==> src/rtl/fetch_buffer_if.sv <==
// Fetch buffer bus: redirect, instruction ROM port
// and show-ahead decode handshake.
interface fetch_buffer_if #(
  parameter int PC_W    = 5,
  parameter int INSTR_W = 18,
  parameter int DEPTH   = 4
);
  localparam int CW = $clog2(DEPTH) + 1;

  logic               redirect;
  logic [PC_W-1:0]    redirect_pc;
  logic [PC_W-1:0]    rom_addr;
  logic [INSTR_W-1:0] rom_data;
  logic               dec_ready;
  logic               dec_valid;
  logic [PC_W-1:0]    dec_pc;
  logic [INSTR_W-1:0] dec_instr;
  logic [CW-1:0]      count;
  logic               halted;

  modport master (
    input  redirect, redirect_pc, rom_data, dec_ready,
    output rom_addr, dec_valid, dec_pc, dec_instr,
    output count, halted
  );

  modport slave (
    output redirect, redirect_pc, rom_data, dec_ready,
    input  rom_addr, dec_valid, dec_pc, dec_instr,
    input  count, halted
  );
endinterface

==> src/rtl/fetch_buffer.sv <==
// Instruction fetch buffer: sequential ROM fetch into
// a small show-ahead FIFO feeding decode.
module fetch_buffer #(
  parameter int PC_W    = 5,
  parameter int INSTR_W = 18,
  parameter int DEPTH   = 4
) (
  input  logic          clk,
  input  logic          rst_n,
  fetch_buffer_if.master bus
);
  localparam int AW = (DEPTH > 1) ? $clog2(DEPTH) : 1;
  localparam int CW = $clog2(DEPTH) + 1;

  logic [PC_W-1:0]    fpc_q, fpc_d;
  logic [AW-1:0]      head_q, head_d;
  logic [AW-1:0]      tail_q, tail_d;
  logic [CW-1:0]      count_q, count_d;
  logic               halted_q, halted_d;
  logic [PC_W-1:0]    pc_mem_q [DEPTH];
  logic [INSTR_W-1:0] ins_mem_q [DEPTH];

  logic full, can_fetch, enq, deq, blank;

  assign full      = (count_q == CW'(DEPTH));
  assign can_fetch = !full && !halted_q && !bus.redirect;
  assign blank     = (bus.rom_data == '0);
  assign enq       = can_fetch && !blank;
  assign deq       = (count_q != '0) && bus.dec_ready
                   && !bus.redirect;

  always_comb begin
    fpc_d    = fpc_q;
    head_d   = head_q;
    tail_d   = tail_q;
    count_d  = count_q;
    halted_d = halted_q;
    if (bus.redirect) begin
      fpc_d    = bus.redirect_pc;
      head_d   = tail_q;
      count_d  = '0;
      halted_d = 1'b0;
    end else begin
      if (enq) begin
        tail_d = tail_q + AW'(1);
        fpc_d  = fpc_q + PC_W'(1);
      end
      if (can_fetch && blank)
        halted_d = 1'b1;
      if (deq)
        head_d = head_q + AW'(1);
      if (enq && !deq)
        count_d = count_q + CW'(1);
      else if (deq && !enq)
        count_d = count_q - CW'(1);
    end
  end

  always_ff @(posedge clk or negedge rst_n) begin
    if (!rst_n) begin
      fpc_q    <= '0;
      head_q   <= '0;
      tail_q   <= '0;
      count_q  <= '0;
      halted_q <= 1'b0;
    end else begin
      fpc_q    <= fpc_d;
      head_q   <= head_d;
      tail_q   <= tail_d;
      count_q  <= count_d;
      halted_q <= halted_d;
    end
  end

  // Storage is not reset; count gates visibility.
  always_ff @(posedge clk) begin
    if (enq) begin
      pc_mem_q[tail_q]  <= fpc_q;
      ins_mem_q[tail_q] <= bus.rom_data;
    end
  end

  assign bus.rom_addr  = fpc_q;
  assign bus.count     = count_q;
  assign bus.halted    = halted_q;
  assign bus.dec_valid = (count_q != '0);
  assign bus.dec_pc    = bus.dec_valid
                       ? pc_mem_q[head_q] : '0;
  assign bus.dec_instr = bus.dec_valid
                       ? ins_mem_q[head_q] : '0;
endmodule
==> src/flat_wrapper.sv <==
// flat-port wrapper written by rule: the top's interface ports become plain ports
module fetch_buffer_flat 
#(
  parameter int PC_W    = 5,
  parameter int INSTR_W = 18,
  parameter int DEPTH   = 4
)
  (clk, rst_n, bus_redirect, bus_redirect_pc, bus_rom_data, bus_dec_ready, bus_rom_addr, bus_dec_valid, bus_dec_pc, bus_dec_instr, bus_count, bus_halted);
  fetch_buffer_if #(.PC_W(PC_W), .INSTR_W(INSTR_W), .DEPTH(DEPTH)) bus_i ();
  input  logic clk;
  input  logic rst_n;
  input wire logic [$bits(bus_i.redirect)-1:0] bus_redirect;
  input wire logic [$bits(bus_i.redirect_pc)-1:0] bus_redirect_pc;
  input wire logic [$bits(bus_i.rom_data)-1:0] bus_rom_data;
  input wire logic [$bits(bus_i.dec_ready)-1:0] bus_dec_ready;
  output wire logic [$bits(bus_i.rom_addr)-1:0] bus_rom_addr;
  output wire logic [$bits(bus_i.dec_valid)-1:0] bus_dec_valid;
  output wire logic [$bits(bus_i.dec_pc)-1:0] bus_dec_pc;
  output wire logic [$bits(bus_i.dec_instr)-1:0] bus_dec_instr;
  output wire logic [$bits(bus_i.count)-1:0] bus_count;
  output wire logic [$bits(bus_i.halted)-1:0] bus_halted;
  assign bus_i.redirect = bus_redirect;
  assign bus_i.redirect_pc = bus_redirect_pc;
  assign bus_i.rom_data = bus_rom_data;
  assign bus_i.dec_ready = bus_dec_ready;
  assign bus_rom_addr = bus_i.rom_addr;
  assign bus_dec_valid = bus_i.dec_valid;
  assign bus_dec_pc = bus_i.dec_pc;
  assign bus_dec_instr = bus_i.dec_instr;
  assign bus_count = bus_i.count;
  assign bus_halted = bus_i.halted;
  fetch_buffer #(.PC_W(PC_W), .INSTR_W(INSTR_W), .DEPTH(DEPTH)) u_core (.clk(clk), .rst_n(rst_n), .bus(bus_i));
endmodule
==> config.mk <==
export PLATFORM = ihp-sg13g2
export DESIGN_NAME = fetch_buffer_flat
export DESIGN_NICKNAME = d
export VERILOG_FILES = /design/src/rtl/fetch_buffer_if.sv /design/src/rtl/fetch_buffer.sv /design/src/flat_wrapper.sv
export SDC_FILE = /design/constraint.sdc
export NUM_CORES = 1
export LEC_CHECK = 0
export ABC_AREA = 1
export CORE_ASPECT_RATIO = 1.4
export CORE_UTILIZATION = 62
export CTS_CLUSTER_DIAMETER = 120
export CTS_CLUSTER_SIZE = 5
export DETAILED_ROUTE_END_ITERATION = 6
export DONT_BUFFER_PORTS = 1
export PLACE_DENSITY = 0.82
export SLEW_MARGIN = 40
export SYNTH_ARGS = -nofsm -noshare
export SYNTH_HDL_FRONTEND = slang
export SYNTH_SLANG_ARGS = --single-unit
==> constraint.sdc <==
create_clock -name clk -period 1.4 [get_ports clk]
set_clock_uncertainty 0.15 [all_clocks]
set_input_delay 0.07 -clock clk [delete_from_list [all_inputs] [get_ports clk]]
set_output_delay 0.07 -clock clk [all_outputs]
set_load 0.03 [all_outputs]
==> results of run 1 <==
critical path, cell delays in order, from the launching register on:
cell and delay [ns]:
sg13g2_dfrbpq_2 0.20, sg13g2_nor2_2 0.06, sg13g2_buf_1 0.09, sg13g2_a21oi_2 0.11, sg13g2_nand2_2 0.09, sg13g2_inv_4 0.05
sg13g2_nand3_1 0.17, sg13g2_buf_8 0.14, sg13g2_buf_2 0.11, sg13g2_o21ai_1 0.10
routing by layer:
metal,vias to the layer above,global-route usage
Metal2,2265,0.3004
Metal1,2430,-
Metal5,-,0
Metal3,284,0.1420
Metal4,8,0.006519
stage by stage:
| stage | hold WS (ns) | cell area [sq um] | power (mW) | std cells |
|---|---|---|---|---|
| floorplan | 0.01701 | 10180 | 9.164 | 701 |
| global placement | 0.01548 | 10980 | 11.21 | 756 |
| detailed placement | 0.02161 | 10980 | 11.41 | 756 |
| CTS | 0.05445 | 12370 | 14.23 | 814 |
| global route | -0.2262 | 12730 | 15.40 | 832 |
| finish | -0.2170 | 12730 | 14.73 | 832 |
Yosys cell counts, types with 2 or more instances:
master / count / share of area
sg13g2_nand2_1: 110 / 0.084
sg13g2_inv_4: 2 / 0.0023
sg13g2_inv_1: 54 / 0.031
sg13g2_a22oi_1: 2 / 0.0023
sg13g2_buf_1: 18 / 0.014
sg13g2_nand4_1: 2 / 0.0023
sg13g2_nand2_2: 5 / 0.0057
sg13g2_nor2_2: 2 / 0.0023
sg13g2_nor2_1: 16 / 0.012
sg13g2_a21oi_1: 52 / 0.050
sg13g2_buf_8: 13 / 0.032
sg13g2_inv_2: 6 / 0.0046
sg13g2_buf_4: 6 / 0.0091
sg13g2_nor2b_1: 2 / 0.0019
sg13g2_nand2b_1: 46 / 0.044
sg13g2_nand3_1: 39 / 0.037
sg13g2_o21ai_1: 123 / 0.12
sg13g2_dfrbpq_1: 105 / 0.54
final cells by class:
class	instances	area [sq um]
multi-input combinational	404	3618
inverter	62	381.0
clock buffer	17	749.3
timing repair buffer	145	2125
fill	471	2230
tie	92	667.7
sequential	105	5153
clock inverter	7	38.10
power by group through the flow:
stage / combinational (mW) / clock (mW) / sequential (mW)
global placement: 4.89 / 0 / 6.32
finish: 5.78 / 2.59 / 6.36
CTS: 5.29 / 2.61 / 6.33
global route: 6.21 / 2.74 / 6.44
detailed placement: 5.05 / 0 / 6.35
floorplan: 2.92 / 0 / 6.24
cells by family after synthesis:
logic type,synth area share
other cells,0.0007625
compound gates,0.1719
simple gates,0.1916
flops,0.5404
xor+xnor,0.001525
buf+inv,0.09379
cell usage in the layout (no fill, tap or decap), types with 3 or more instances in the layout:
cell                  netlist  layout
sg13g2_a21oi_1             52      29
sg13g2_a21oi_2              1      24
sg13g2_buf_1               18      39
sg13g2_buf_16               0      16
sg13g2_buf_2                1      21
sg13g2_buf_4                6      15
sg13g2_buf_8               13      41
sg13g2_dfrbpq_1           105     100
sg13g2_dfrbpq_2             0       5
sg13g2_dlygate4sd3_1        0      30
sg13g2_inv_1               54      57
sg13g2_inv_2                6       6
sg13g2_inv_4                2       6
sg13g2_nand2_1            110     107
sg13g2_nand2_2              5       8
sg13g2_nand2b_1            46      46
sg13g2_nand3_1             39      39
sg13g2_nor2_1              16      15
sg13g2_nor2_2               2       3
sg13g2_o21ai_1            123     123
sg13g2_tiehi                1      92
sequential cells by signal, summed over array words and instances, names as in the netlist:
register and count:
u_core.bus.count 3, u_core.tail_q 2, u_core.ins_mem_q 72, u_core.pc_mem_q 20, u_core.head_q 2, u_core.bus.rom_addr 5
u_core.bus.halted 1
worst paths after layout:
kind | end | slack (ns) | from | cells after the start
max | u_core.ins_mem_q[0][10]$_DFFE_PP_ | -0.007 | u_core.bus.count[0]$_DFFE_PN0P_ | 9
min | u_core.bus.count[2]$_DFFE_PN0P_ | -0.22 | bus_redirect | 3
max reg2reg | u_core.ins_mem_q[0][10]$_DFFE_PP_ | -0.007 | u_core.bus.count[0]$_DFFE_PN0P_ | 9
min reg2reg | u_core.ins_mem_q[3][4]$_DFFE_PP_ | 0.14 | u_core.ins_mem_q[3][4]$_DFFE_PP_ | 2
max in group asynchronous | u_core.tail_q[1]$_DFFE_PN0P_ | 0.68 | rst_n | 2
min in group asynchronous | u_core.tail_q[0]$_DFFE_PN0P_ | 0.31 | rst_n | 2
what timing repair did:
action                                  in CTS  in global routing
endpoints found under the hold margin       96                  7
pin swaps                                    1                 19
setup buffers                                3                 17
gates resized for setup                     21                 49
cloned                                       0                  0
endpoints found under the setup margin      23                111
==> flow_summary.rst, run 1 <==
.. list-table::
   :header-rows: 1

   * - Metric
     - Value
   * - Maximum fanout along the worst path
     - 8
   * - Post-placement setup slack
     - 0.04674 ns
   * - Top routing layer in use
     - Metal5
   * - Worst Path Class, Setup
     - reg2reg
   * - Antenna fix cells
     - 0
   * - Total Nets Final
     - around 850
   * - Number of antenna violations at the first check in global routing
     - 0
   * - Total routing resource utilization after global routing
     - 0.1074
   * - CTS tree
     - built
   * - Library cell used as clock root buffer
     - sg13g2_buf_8
   * - Total of hold buffers inserted after clock tree synthesis
     - 31
   * - Wirelength, routed
     - 20840 microns
   * - Unique cell type count in the Yosys netlist
     - 25
   * - Proportion of power drawn by the clock network
     - 0.176
   * - Clock Latency Late Sink
     - roughly 0.30 ns
   * - Synthesis-to-layout area growth
     - 33.76%
   * - Total die area
     - around 25000 sq um
   * - Wire length on Metal4
     - 1862 microns
   * - Number of warning messages in the yosys log
     - 1
   * - Vias per cell
     - between 5 and 6
   * - Vias in the first global route
     - 4652
   * - Dominant synthesized flop cell
     - sg13g2_dfrbpq_1
   * - Worst slew pin tran
     - about 0.25 ns
   * - Part of the Yosys area used for sequential elements
     - 0.5404
   * - Final worst slack
     - -0.007354 ns
   * - Leakage dissipation
     - 267.0 nW
   * - Clock Path Buffers
     - 2
   * - Top-level port count
     - 60
   * - CTS H-tree lvls
     - 4
   * - Number of flip-flops and latches in the synthesized netlist
     - 105
   * - Number of hold violations in the final report
     - 7
   * - Die span in x
     - ~140 microns
   * - Detailed Routing Iterations Pass 1
     - 4
   * - Number of endpoints failing setup at the final stage
     - 2
   * - Reported max-cap violation count
     - 0
   * - Wire length of the first global-routing pass
     - 30860 microns
   * - DRC marker count from the first detailed-route iteration
     - 451
   * - Fin. max-slew vios
     - 0
   * - Synthesized cell area
     - roughly 9500 sq um
   * - Failing checks
     - hold timing, fanout limit, setup timing
   * - Final setup TNS
     - -0.01377 ns
   * - Maximum vdd ir drop
     - around 10000 uV
   * - DRT Metal2 WL
     - around 11000 microns
   * - Post-route DRC violation count
     - 0
   * - Worst min-delay path class
     - in2reg
   * - Total number of placement rows
     - 38
   * - Sort of element at the end of the critical path
     - register
   * - Post-detailed-route wirelength per cell
     - around 25 microns
   * - Minimum clock period
     - between 1 and 1.5 ns
   * - Power density relative to cell area
     - approximately 1200 nW/um^2
   * - Max_slew headroom
     - 0.9019
   * - Clock transition time at the flip-flop clock pins of the worst setup and hold paths
     - 0.03 ns
   * - Worst Hold Slack
     - -0.2170 ns
   * - Crit path required time
     - 1.42 ns
   * - Layout cell share with drive strength beyond 1
     - 0.1755
   * - Clock sinks
     - 105
   * - Net switching power figure
     - approximately 4.4 mW
   * - Tap cell count
     - 0
   * - Die Ht
     - 181.6 microns
   * - CP Data Arrival Time
     - 1.42 ns
   * - Switching share of power
     - 0.3008
   * - Largest net degree at the start of global routing
     - 17
   * - Core box area
     - roughly 15000 sq um
   * - Antenna Nets Post-Route
     - 0
   * - Initial core utilization
     - 0.6362
   * - Run status
     - finished with violations
   * - Internal cell power
     - 10.30 mW
   * - Final period utilization
     - 1.005
   * - Register share of total power
     - 0.432
   * - RePlAce Congestion
     - about 0.5
   * - Element type at the critical path start
     - register
   * - Via count
     - 4987
   * - Utilization of the core after routing
     - 0.8510
   * - Overall overflow remaining after global route
     - 0
   * - Avg Cell Area, Syn
     - between 15 and 20 sq um
   * - IO buf count
     - 0
   * - Count of mapped cells out of synthesis
     - 610
   * - Total half-perimeter wirelength after legalization and detailed placement
     - between 10000 and 15000 microns
   * - Setup repair after global routing missed its margin
     - true
   * - Maximum clock frequency
     - approximately 700 MHz
   * - Metal3 WL post-DR
     - about 7700 microns
   * - Combinational fraction of design power
     - 0.392
   * - Number of max-fanout violations in the final report
     - 1
   * - Num CTS Buffers
     - 17
(Power assumes the default switching activity.)
==> run 2: changes to the inputs <==
--- a/config.mk
+++ b/config.mk
@@ -7,12 +7,12 @@
 export LEC_CHECK = 0
 export ABC_AREA = 1
 export CORE_ASPECT_RATIO = 1.4
-export CORE_UTILIZATION = 62
+export CORE_UTILIZATION = 55
 export CTS_CLUSTER_DIAMETER = 120
 export CTS_CLUSTER_SIZE = 5
 export DETAILED_ROUTE_END_ITERATION = 6
 export DONT_BUFFER_PORTS = 1
-export PLACE_DENSITY = 0.82
+export PLACE_DENSITY = 0.74
 export SLEW_MARGIN = 40
 export SYNTH_ARGS = -nofsm -noshare
 export SYNTH_HDL_FRONTEND = slang
==> run 2 against run 1 <==
The run ends with fanout limit, setup timing unresolved. Sequential power about the same. Global-route usage down 1.3 points. Fmax down 1.3%. Utilization down 8.0 points. Critical endpoint is now u_core.ins_mem_q[3][17]$_DFFE_PP_. Cell count up 2.4%. Clock power about the same. Largest power group unchanged. Clock-buffer cell count unchanged. Register-to-register slack better by 0.07 ns.
==> flow_summary.rst, run 2 (synthesis gave the netlist of run 1 again) <==
.. list-table::
   :header-rows: 1

   * - Metric
     - Value
   * - Run status
     - finished with violations
   * - Failing checks
     - fanout limit, setup timing
   * - Endpoint of the worst-slack reg-to-reg timing path
     - u_core.ins_mem_q[0][12]$_DFFE_PP_
   * - Die span in x
     - 146.2 microns (+4.6%)
   * - Vias per cell
     - 5.635 (-6.0%)
   * - Total routing resource utilization after global routing
     - 0.09437 (-0.01298)
   * - Min-Delay Endpoint
     - u_core.ins_mem_q[0][17]$_DFFE_PP_
   * - Maximum vdd ir drop
     - 41670 uV (+300%)
   * - Cell Area, Placed
     - 11080 sq um (+0.96%)
   * - Largest register FFs
     - 72 (unchanged)
   * - Fin. max-slew vios
     - 0 (unchanged)
   * - Slowest CP cell
     - sg13g2_dlygate4sd3_1
   * - Total number of placement rows
     - 40 (+5.3%)
   * - R2R Setup Slk
     - 0.06 ns (+0.07 ns)
   * - Launch point of the worst reg-to-reg path
     - u_core.bus.halted$_DFFE_PN0P_
   * - Largest net degree at the start of global routing
     - 17 (unchanged)
   * - Post-detailed-route wirelength per cell
     - 22.94 microns (-8.4%)
   * - Worst Hold Slack
     - 0.01753 ns (+0.2346 ns)
   * - Number of max-fanout violations in the final report
     - 1 (unchanged)
   * - Number of endpoints failing setup at the final stage
     - 2 (unchanged)
   * - Core box area
     - 16770 sq um (+12%)
   * - Area used by sequential logic in the layout
     - 5147 sq um (-0.11%)
   * - Sort of element at the end of the critical path
     - register
   * - Post-placement cell count
     - 772 (+2.1%)
   * - Worst slew pin tran
     - 0.2375 ns (-0.008566 ns)
   * - Via count
     - 4801 (-3.7%)
   * - Initial core utilization
     - 0.5677 (-0.06844)
   * - Cell class contributing the biggest share of worst-path delay
     - buffers and inverters
   * - Clock Latency Late Sink
     - 0.30 ns (about the same)
   * - Synthesis-to-layout area growth
     - 35.86%
   * - Power density relative to cell area
     - 1137 nW/um^2 (-1.7%)
   * - Commonest cells after routing, fill and taps aside
     - sg13g2_o21ai_1, sg13g2_nand2_1, sg13g2_dfrbpq_1, sg13g2_tiehi, sg13g2_inv_1
   * - Non-filler cells, final
     - 852 (+2.4%)
   * - Worst Reg-to-Reg Cells
     - 9 (unchanged)
   * - Crit path required time
     - 1.40 ns (-0.02 ns)
   * - Tap cell count
     - 0 (unchanged)
   * - Leakage dissipation
     - 360.3 nW (+35%)
   * - Reported max-cap violation count
     - 0 (unchanged)
   * - Max_slew headroom
     - 0.9053 (+0.003416)
   * - Number of antenna violations at the first check in global routing
     - 0 (unchanged)
   * - Maximum fanout along the worst path
     - 8 (unchanged)
   * - Worst Path Class, Setup
     - in2reg
   * - Layout cell share with drive strength beyond 1
     - 0.1631 (-0.01234)
   * - Top-level port count
     - 60 (unchanged)
   * - Delay of the slowest critical-path stage
     - 0.39 ns (+0.19 ns)
   * - Wirelength, routed
     - 19550 microns (-6.2%)
   * - Total half-perimeter wirelength after legalization and detailed placement
     - 13660 microns (+0.32%)
   * - Min-Delay Startpoint
     - bus_rom_data[17]
   * - Setup repair after global routing missed its margin
     - true
   * - Worst min-delay path class
     - in2reg
   * - Utilization of the core after routing
     - 0.7713 (-0.07964)
   * - Clock transition time at the flip-flop clock pins of the worst setup and hold paths
     - 0.03 ns (about the same)
   * - Hold Path Depth
     - 3 (unchanged)
   * - Antenna Nets Post-Route
     - 0 (unchanged)
   * - CTS H-tree lvls
     - 4 (unchanged)
   * - Final period utilization
     - 1.019 (+0.01373)
   * - Element type at the critical path start
     - input pin
   * - Overall overflow remaining after global route
     - 0 (unchanged)
   * - Total die area
     - 27870 sq um (+9.8%)
   * - Clock sinks
     - 105 (unchanged)
   * - Vias in the first global route
     - 4678 (+0.56%)
   * - Die Ht
     - 190.7 microns (+5.0%)
   * - Finished Cell Area
     - 12930 sq um (+1.6%)
   * - CTS tree
     - built
   * - DRC marker count from the first detailed-route iteration
     - 363 (-20%)
   * - Commonest non-fill, non-tap cell in the layout
     - sg13g2_o21ai_1
   * - RePlAce Congestion
     - 0.5082 (-0.51%)
   * - Final worst slack
     - -0.02658 ns (-0.01922 ns)
   * - Crit. path cell count
     - 13 (+4)
   * - Post-route DRC violation count
     - 0 (unchanged)
   * - Detailed Routing Iterations Pass 1
     - 4 (unchanged)
   * - CP Data Arrival Time
     - 1.42 ns (about the same)
   * - Library cell used as clock root buffer
     - sg13g2_buf_8
   * - Minimum clock period
     - 1.427 ns (+0.01922 ns)
   * - Number of hold violations in the final report
     - 0 (-7)
   * - Power consumption
     - 14.70 mW (-0.20%)
   * - Total Nets Final
     - 874 (+2.3%)
   * - Wire length of the first global-routing pass
     - 30050 microns (-2.6%)
   * - IO buf count
     - 0 (unchanged)
   * - Clock Path Buffers
     - 2 (unchanged)
   * - Maximum clock frequency
     - 701.0 MHz (-1.3%)
   * - Buffers and inverters on the worst path
     - 6 (+2)
   * - Num CTS Buffers
     - 17 (unchanged)
   * - Number of filler cells placed in the layout
     - 656 (+39%)
   * - Antenna fix cells
     - 0 (unchanged)
   * - Ordered list of cells on the worst path
     - dlygate4sd3_1, inv_4, nand3_1, nor2_2, nand2_2, nand2_2, inv_4, nand3_1, buf_4, buf_8, buf_4, nand2_1, o21ai_1
   * - Top register by number of flip-flops
     - u_core.ins_mem_q
   * - Area of the multi-input gates
     - 3612 sq um (-0.15%)
run 2: cell count changes in the layout (fill, tap and decap cells not counted), sizes merged:
cell / delta
buf: +16
dlygate4sd2: +1
dlygate4sd3: +3
run 2: stage by stage:
stage	TNS (ns)	setup WS (ns)
after floorplan	0	0.05694
after detailed placement	-1.001	-0.05044
after global placement	0	0.007987
final	-0.03349	-0.02658
after CTS	-0.08075	-0.01572
after global routing	-0.2948	-0.05731
run 2: where the power goes:
part	switching [mW]	internal [mW]
registers	0.469	5.86
clock network	0.871	1.73
logic	2.96	2.81
run 2: how the worst max path moves through the flow:
stage | from | to | slack (ns)
2_1_floorplan | u_core.bus.count[0]$_DFFE_PN0P_ | u_core.bus.count[1]$_DFFE_PN0P_ | 0.06
3_3_place_gp | bus_rom_data[10] | u_core.ins_mem_q[2][0]$_DFFE_PP_ | 0.008
3_5_place_dp | bus_rom_data[10] | u_core.ins_mem_q[1][6]$_DFFE_PP_ | -0.05
4_1_cts | u_core.head_q[0]$_DFFE_PN0P_ | bus_dec_instr[14] | -0.02
5_1_grt | bus_rom_data[8] | u_core.pc_mem_q[2][3]$_DFFE_PP_ | -0.06
6_report | bus_rom_data[8] | u_core.ins_mem_q[3][17]$_DFFE_PP_ | -0.03
run 2: layout make-up:
| type | count | share of cell area |
|---|---|---|
| clock buffers | 17 | 0.05795 |
| clock inverters | 7 | 0.002947 |
| inverters | 62 | 0.02961 |
| multi-input cells | 404 | 0.2794 |
| flip-flops and latches | 105 | 0.3981 |
| tie cells | 92 | 0.05163 |
| repair buffers | 165 | 0.1804 |
run 2: tightest hold or removal path, stage by stage:
cell and delay (ns):
sg13g2_dlygate4sd2_1 0.22, sg13g2_inv_4 0.05, sg13g2_o21ai_1 0.08
run 2: per-layer routing:
metal   wire length (microns)  track usage
Metal5                      0            0
Metal4                   1318     0.002975
Metal3                   7488       0.1325
Metal2                  10740       0.2578
run 2: repair_timing:
action,4_1_cts,5_1_grt
setup buffers,4,16
endpoints found under the setup margin,42,103
pin swaps,0,15
endpoints found under the hold margin,96,6
hold buffers,31,4
resized for setup,15,57
==> run 3: changes to the inputs <==
--- a/config.mk
+++ b/config.mk
@@ -8,6 +8,7 @@
 export ABC_AREA = 1
 export CORE_ASPECT_RATIO = 1.4
 export CORE_UTILIZATION = 55
+export CTS_BUF_LIST = sg13g2_buf_16
 export CTS_CLUSTER_DIAMETER = 120
 export CTS_CLUSTER_SIZE = 5
 export DETAILED_ROUTE_END_ITERATION = 6
==> run 3 against run 2 <==
Non-clock buffer count is 6 lower. Design area is 2.1% lower. Largest cell class unchanged. Utilization is 1.7 points lower. The flow finishes with violations (fanout limit). First-iteration DRC count is 4.7% lower. Hold slack better by 0.059 ns. Wire length is 1.9% lower. Flip-flop and latch count stayed put. Combinational power is 6.6% lower. Total power is 2.4% lower.
==> flow_summary.rst, run 3 (synthesis gave the netlist of run 1 again) <==
.. list-table::
   :header-rows: 1

   * - Metric
     - Value
   * - Max_slew headroom
     - 0.9111 (+0.005805)
   * - Fin. max-slew vios
     - 0 (unchanged)
   * - Power density relative to cell area
     - 1134 nW/um^2 (-0.25%)
   * - Largest net degree at the start of global routing
     - 17 (unchanged)
   * - Antenna Nets Post-Route
     - 0 (unchanged)
   * - Vias per cell
     - 5.605 (-0.53%)
   * - Utilization of the core after routing
     - 0.7548 (-0.01656)
   * - Num CTS Buffers
     - 17 (unchanged)
   * - Worst min-delay path class
     - in2reg
   * - Post-route DRC violation count
     - 0 (unchanged)
   * - Crit. path cell count
     - 10 (-3)
   * - Synthesis-to-layout area growth
     - 32.94%
   * - Wirelength, routed
     - 19180 microns (-1.9%)
   * - Launch point of the worst reg-to-reg path
     - u_core.bus.halted$_DFFE_PN0P_
   * - Element type at the critical path start
     - register
   * - Final setup TNS
     - 0 ns (+0.03349 ns)
   * - Reported max-cap violation count
     - 0 (unchanged)
   * - Failing checks
     - fanout limit
   * - Library cell used as clock root buffer
     - sg13g2_buf_16
   * - Minimum clock period
     - 1.362 ns (-0.06454 ns)
   * - Number of filler cells placed in the layout
     - 691 (+5.3%)
   * - Initial core utilization
     - 0.5677 (unchanged)
   * - Worst Reg-to-Reg Cells
     - 10 (+1)
   * - Cell class contributing the biggest share of worst-path delay
     - buffers and inverters
   * - Run status
     - finished with violations
   * - Clock Path Buffers
     - 2 (unchanged)
   * - Total half-perimeter wirelength after legalization and detailed placement
     - 13660 microns (unchanged)
   * - Slowest CP cell
     - sg13g2_dfrbpq_1
   * - Top register by number of flip-flops
     - u_core.ins_mem_q
   * - Die span in x
     - 146.2 microns (unchanged)
   * - Crit path required time
     - 1.33 ns (-0.07 ns)
   * - Maximum vdd ir drop
     - 23820 uV (-43%)
   * - Top-level port count
     - 60 (unchanged)
   * - Commonest non-fill, non-tap cell in the layout
     - sg13g2_o21ai_1
   * - CTS tree
     - built
   * - Sort of element at the end of the critical path
     - register
   * - Largest register FFs
     - 72 (unchanged)
   * - Worst Path Class, Setup
     - reg2reg
   * - Delay of the slowest critical-path stage
     - 0.19 ns (-0.20 ns)
   * - Start point of the critical path
     - u_core.bus.halted$_DFFE_PN0P_
   * - IO buf count
     - 0 (unchanged)
   * - Maximum fanout along the worst path
     - 8 (unchanged)
   * - Total die area
     - 27870 sq um (unchanged)
   * - Commonest cells after routing, fill and taps aside
     - sg13g2_o21ai_1, sg13g2_nand2_1, sg13g2_dfrbpq_1, sg13g2_tiehi, sg13g2_buf_1
   * - Final worst slack
     - 0.03796 ns (+0.06454 ns)
   * - Via count
     - 4742 (-1.2%)
   * - Top routing layer in use
     - Metal5
   * - Most frequent cell on the critical path
     - sg13g2_nand2_2
   * - Clock transition time at the flip-flop clock pins of the worst setup and hold paths
     - 0.03 ns (about the same)
   * - Number of endpoints failing setup at the final stage
     - 0 (-2)
   * - Leakage dissipation
     - 367.8 nW (+2.1%)
   * - Die Ht
     - 190.7 microns (unchanged)
   * - Total number of placement rows
     - 40 (unchanged)
   * - Wire length on Metal4
     - 1065 microns (-19%)
   * - Total Nets Final
     - 868 (-0.69%)
   * - Setup repair after global routing missed its margin
     - true
   * - Min-Delay Startpoint
     - bus_redirect
   * - Metal3 WL post-DR
     - 7376 microns (-1.5%)
   * - DRC marker count from the first detailed-route iteration
     - 346 (-4.7%)
   * - Vias in the first global route
     - 4670 (-0.17%)
   * - Clock sinks
     - 105 (unchanged)
   * - Core box area
     - 16770 sq um (unchanged)
   * - Maximum clock frequency
     - 734.2 MHz (+4.7%)
   * - Clock Latency Late Sink
     - 0.22 ns (-0.08 ns)
   * - Number of hold violations in the final report
     - 0 (unchanged)
   * - RePlAce Congestion
     - 0.5082 (unchanged)
   * - Detailed Routing Iterations Pass 1
     - 4 (unchanged)
   * - Antenna fix cells
     - 0 (unchanged)
   * - Ordered list of cells on the worst path
     - inv_2, nand2_2, a21oi_2, nand2_2, inv_4, nand3_1, buf_4, buf_8, buf_2, o21ai_1
   * - Worst slew pin tran
     - 0.2229 ns (-0.01456 ns)
   * - Total routing resource utilization after global routing
     - 0.09458 (+0.0002150)
   * - Overall overflow remaining after global route
     - 0 (unchanged)
   * - DRT Metal2 WL
     - 10730 microns (-0.10%)
   * - Tap cell count
     - 0 (unchanged)
   * - Number of antenna violations at the first check in global routing
     - 0 (unchanged)
   * - CP Data Arrival Time
     - 1.29 ns (-0.13 ns)
   * - Post-detailed-route wirelength per cell
     - 22.68 microns (-1.2%)
   * - Layout cell share with drive strength beyond 1
     - 0.1312 (-0.03194)
   * - Final period utilization
     - 0.9729 (-0.04610)
   * - Post-placement setup slack
     - -0.05044 ns (unchanged)
   * - Buffers and inverters on the worst path
     - 5 (-1)
   * - CTS H-tree lvls
     - 4 (unchanged)
   * - Wire length of the first global-routing pass
     - 30100 microns (+0.15%)
   * - Number of max-fanout violations in the final report
     - 1 (unchanged)
   * - Hold Path Depth
     - 7 (+4)
==> run 3: changes by cell type in the layout (fill, tap and decap cells not counted), sizes merged <==
cell / previous run / this run
buf: 148 / 145
dlygate4sd2: 1 / 0
dlygate4sd3: 33 / 31
==> run 3: worst reg2reg max path, stage delays in order (launching register included) <==
cell	delay (ns)
sg13g2_dfrbpq_1	0.19
sg13g2_inv_2	0.05
sg13g2_nand2_2	0.06
sg13g2_a21oi_2	0.11
sg13g2_nand2_2	0.09
sg13g2_inv_4	0.05
sg13g2_nand3_1	0.09
sg13g2_buf_4	0.11
sg13g2_buf_8	0.09
sg13g2_buf_2	0.11
sg13g2_o21ai_1	0.13
==> run 3: metrics by stage <==
stage	area [sq um]	power, mW	std cells	hold slack, ns
floorplan	10180	9.164	701	0.01701
global placement	11080	11.24	772	0.01346
detailed placement	11080	11.41	772	0.01495
CTS	12430	14.16	829	0.06797
global route	12650	15.05	846	0.06622
finish	12650	14.35	846	0.07642
==> run 3: final timing paths <==
check | endpoint | slack, ns
min | u_core.bus.rom_addr[2]$_DFFE_PN0P_ | 0.08
max reg2reg | u_core.ins_mem_q[1][4]$_DFFE_PP_ | 0.04
min in group asynchronous | u_core.bus.halted$_DFFE_PN0P_ | 0.41
min reg2reg | u_core.pc_mem_q[1][4]$_DFFE_PP_ | 0.14
max | u_core.ins_mem_q[1][4]$_DFFE_PP_ | 0.04
max in group asynchronous | u_core.head_q[1]$_DFFE_PN0P_ | 0.40
==> run 3: report_power, final <==
group	internal [mW]	total, mW	switching (mW)
Clock	1.77	2.63	0.864
Sequential	5.86	6.32	0.463
Combinational	2.58	5.40	2.82
==> run 3: final cells by class <==
type / count / area (sq um) / share of cell area
clock inverters: 7 / 38.10 / 0.003011
multi-input cells: 404 / 3507 / 0.2772
inverters: 62 / 368.3 / 0.02911
tie cells: 92 / 667.7 / 0.05277
clock buffers: 17 / 771.1 / 0.06094
flip-flops and latches: 105 / 5144 / 0.4065
repair buffers: 159 / 2157 / 0.1705
==> run 3: timing repair <==
item	CTS	global route
hold buffers	31	0
setup buffers	2	15
gates resized for setup	3	24
hold endpoints to repair	96	0
pin swaps	0	4
setup endpoints to repair	38	94
==> run 3: per-layer routing <==
layer   global-route usage  vias to the layer above
Metal2              0.2571                     2118
Metal3              0.1323                      166
Metal1                   -                     2455
Metal5                   0                        -
Metal4            0.004958                        3
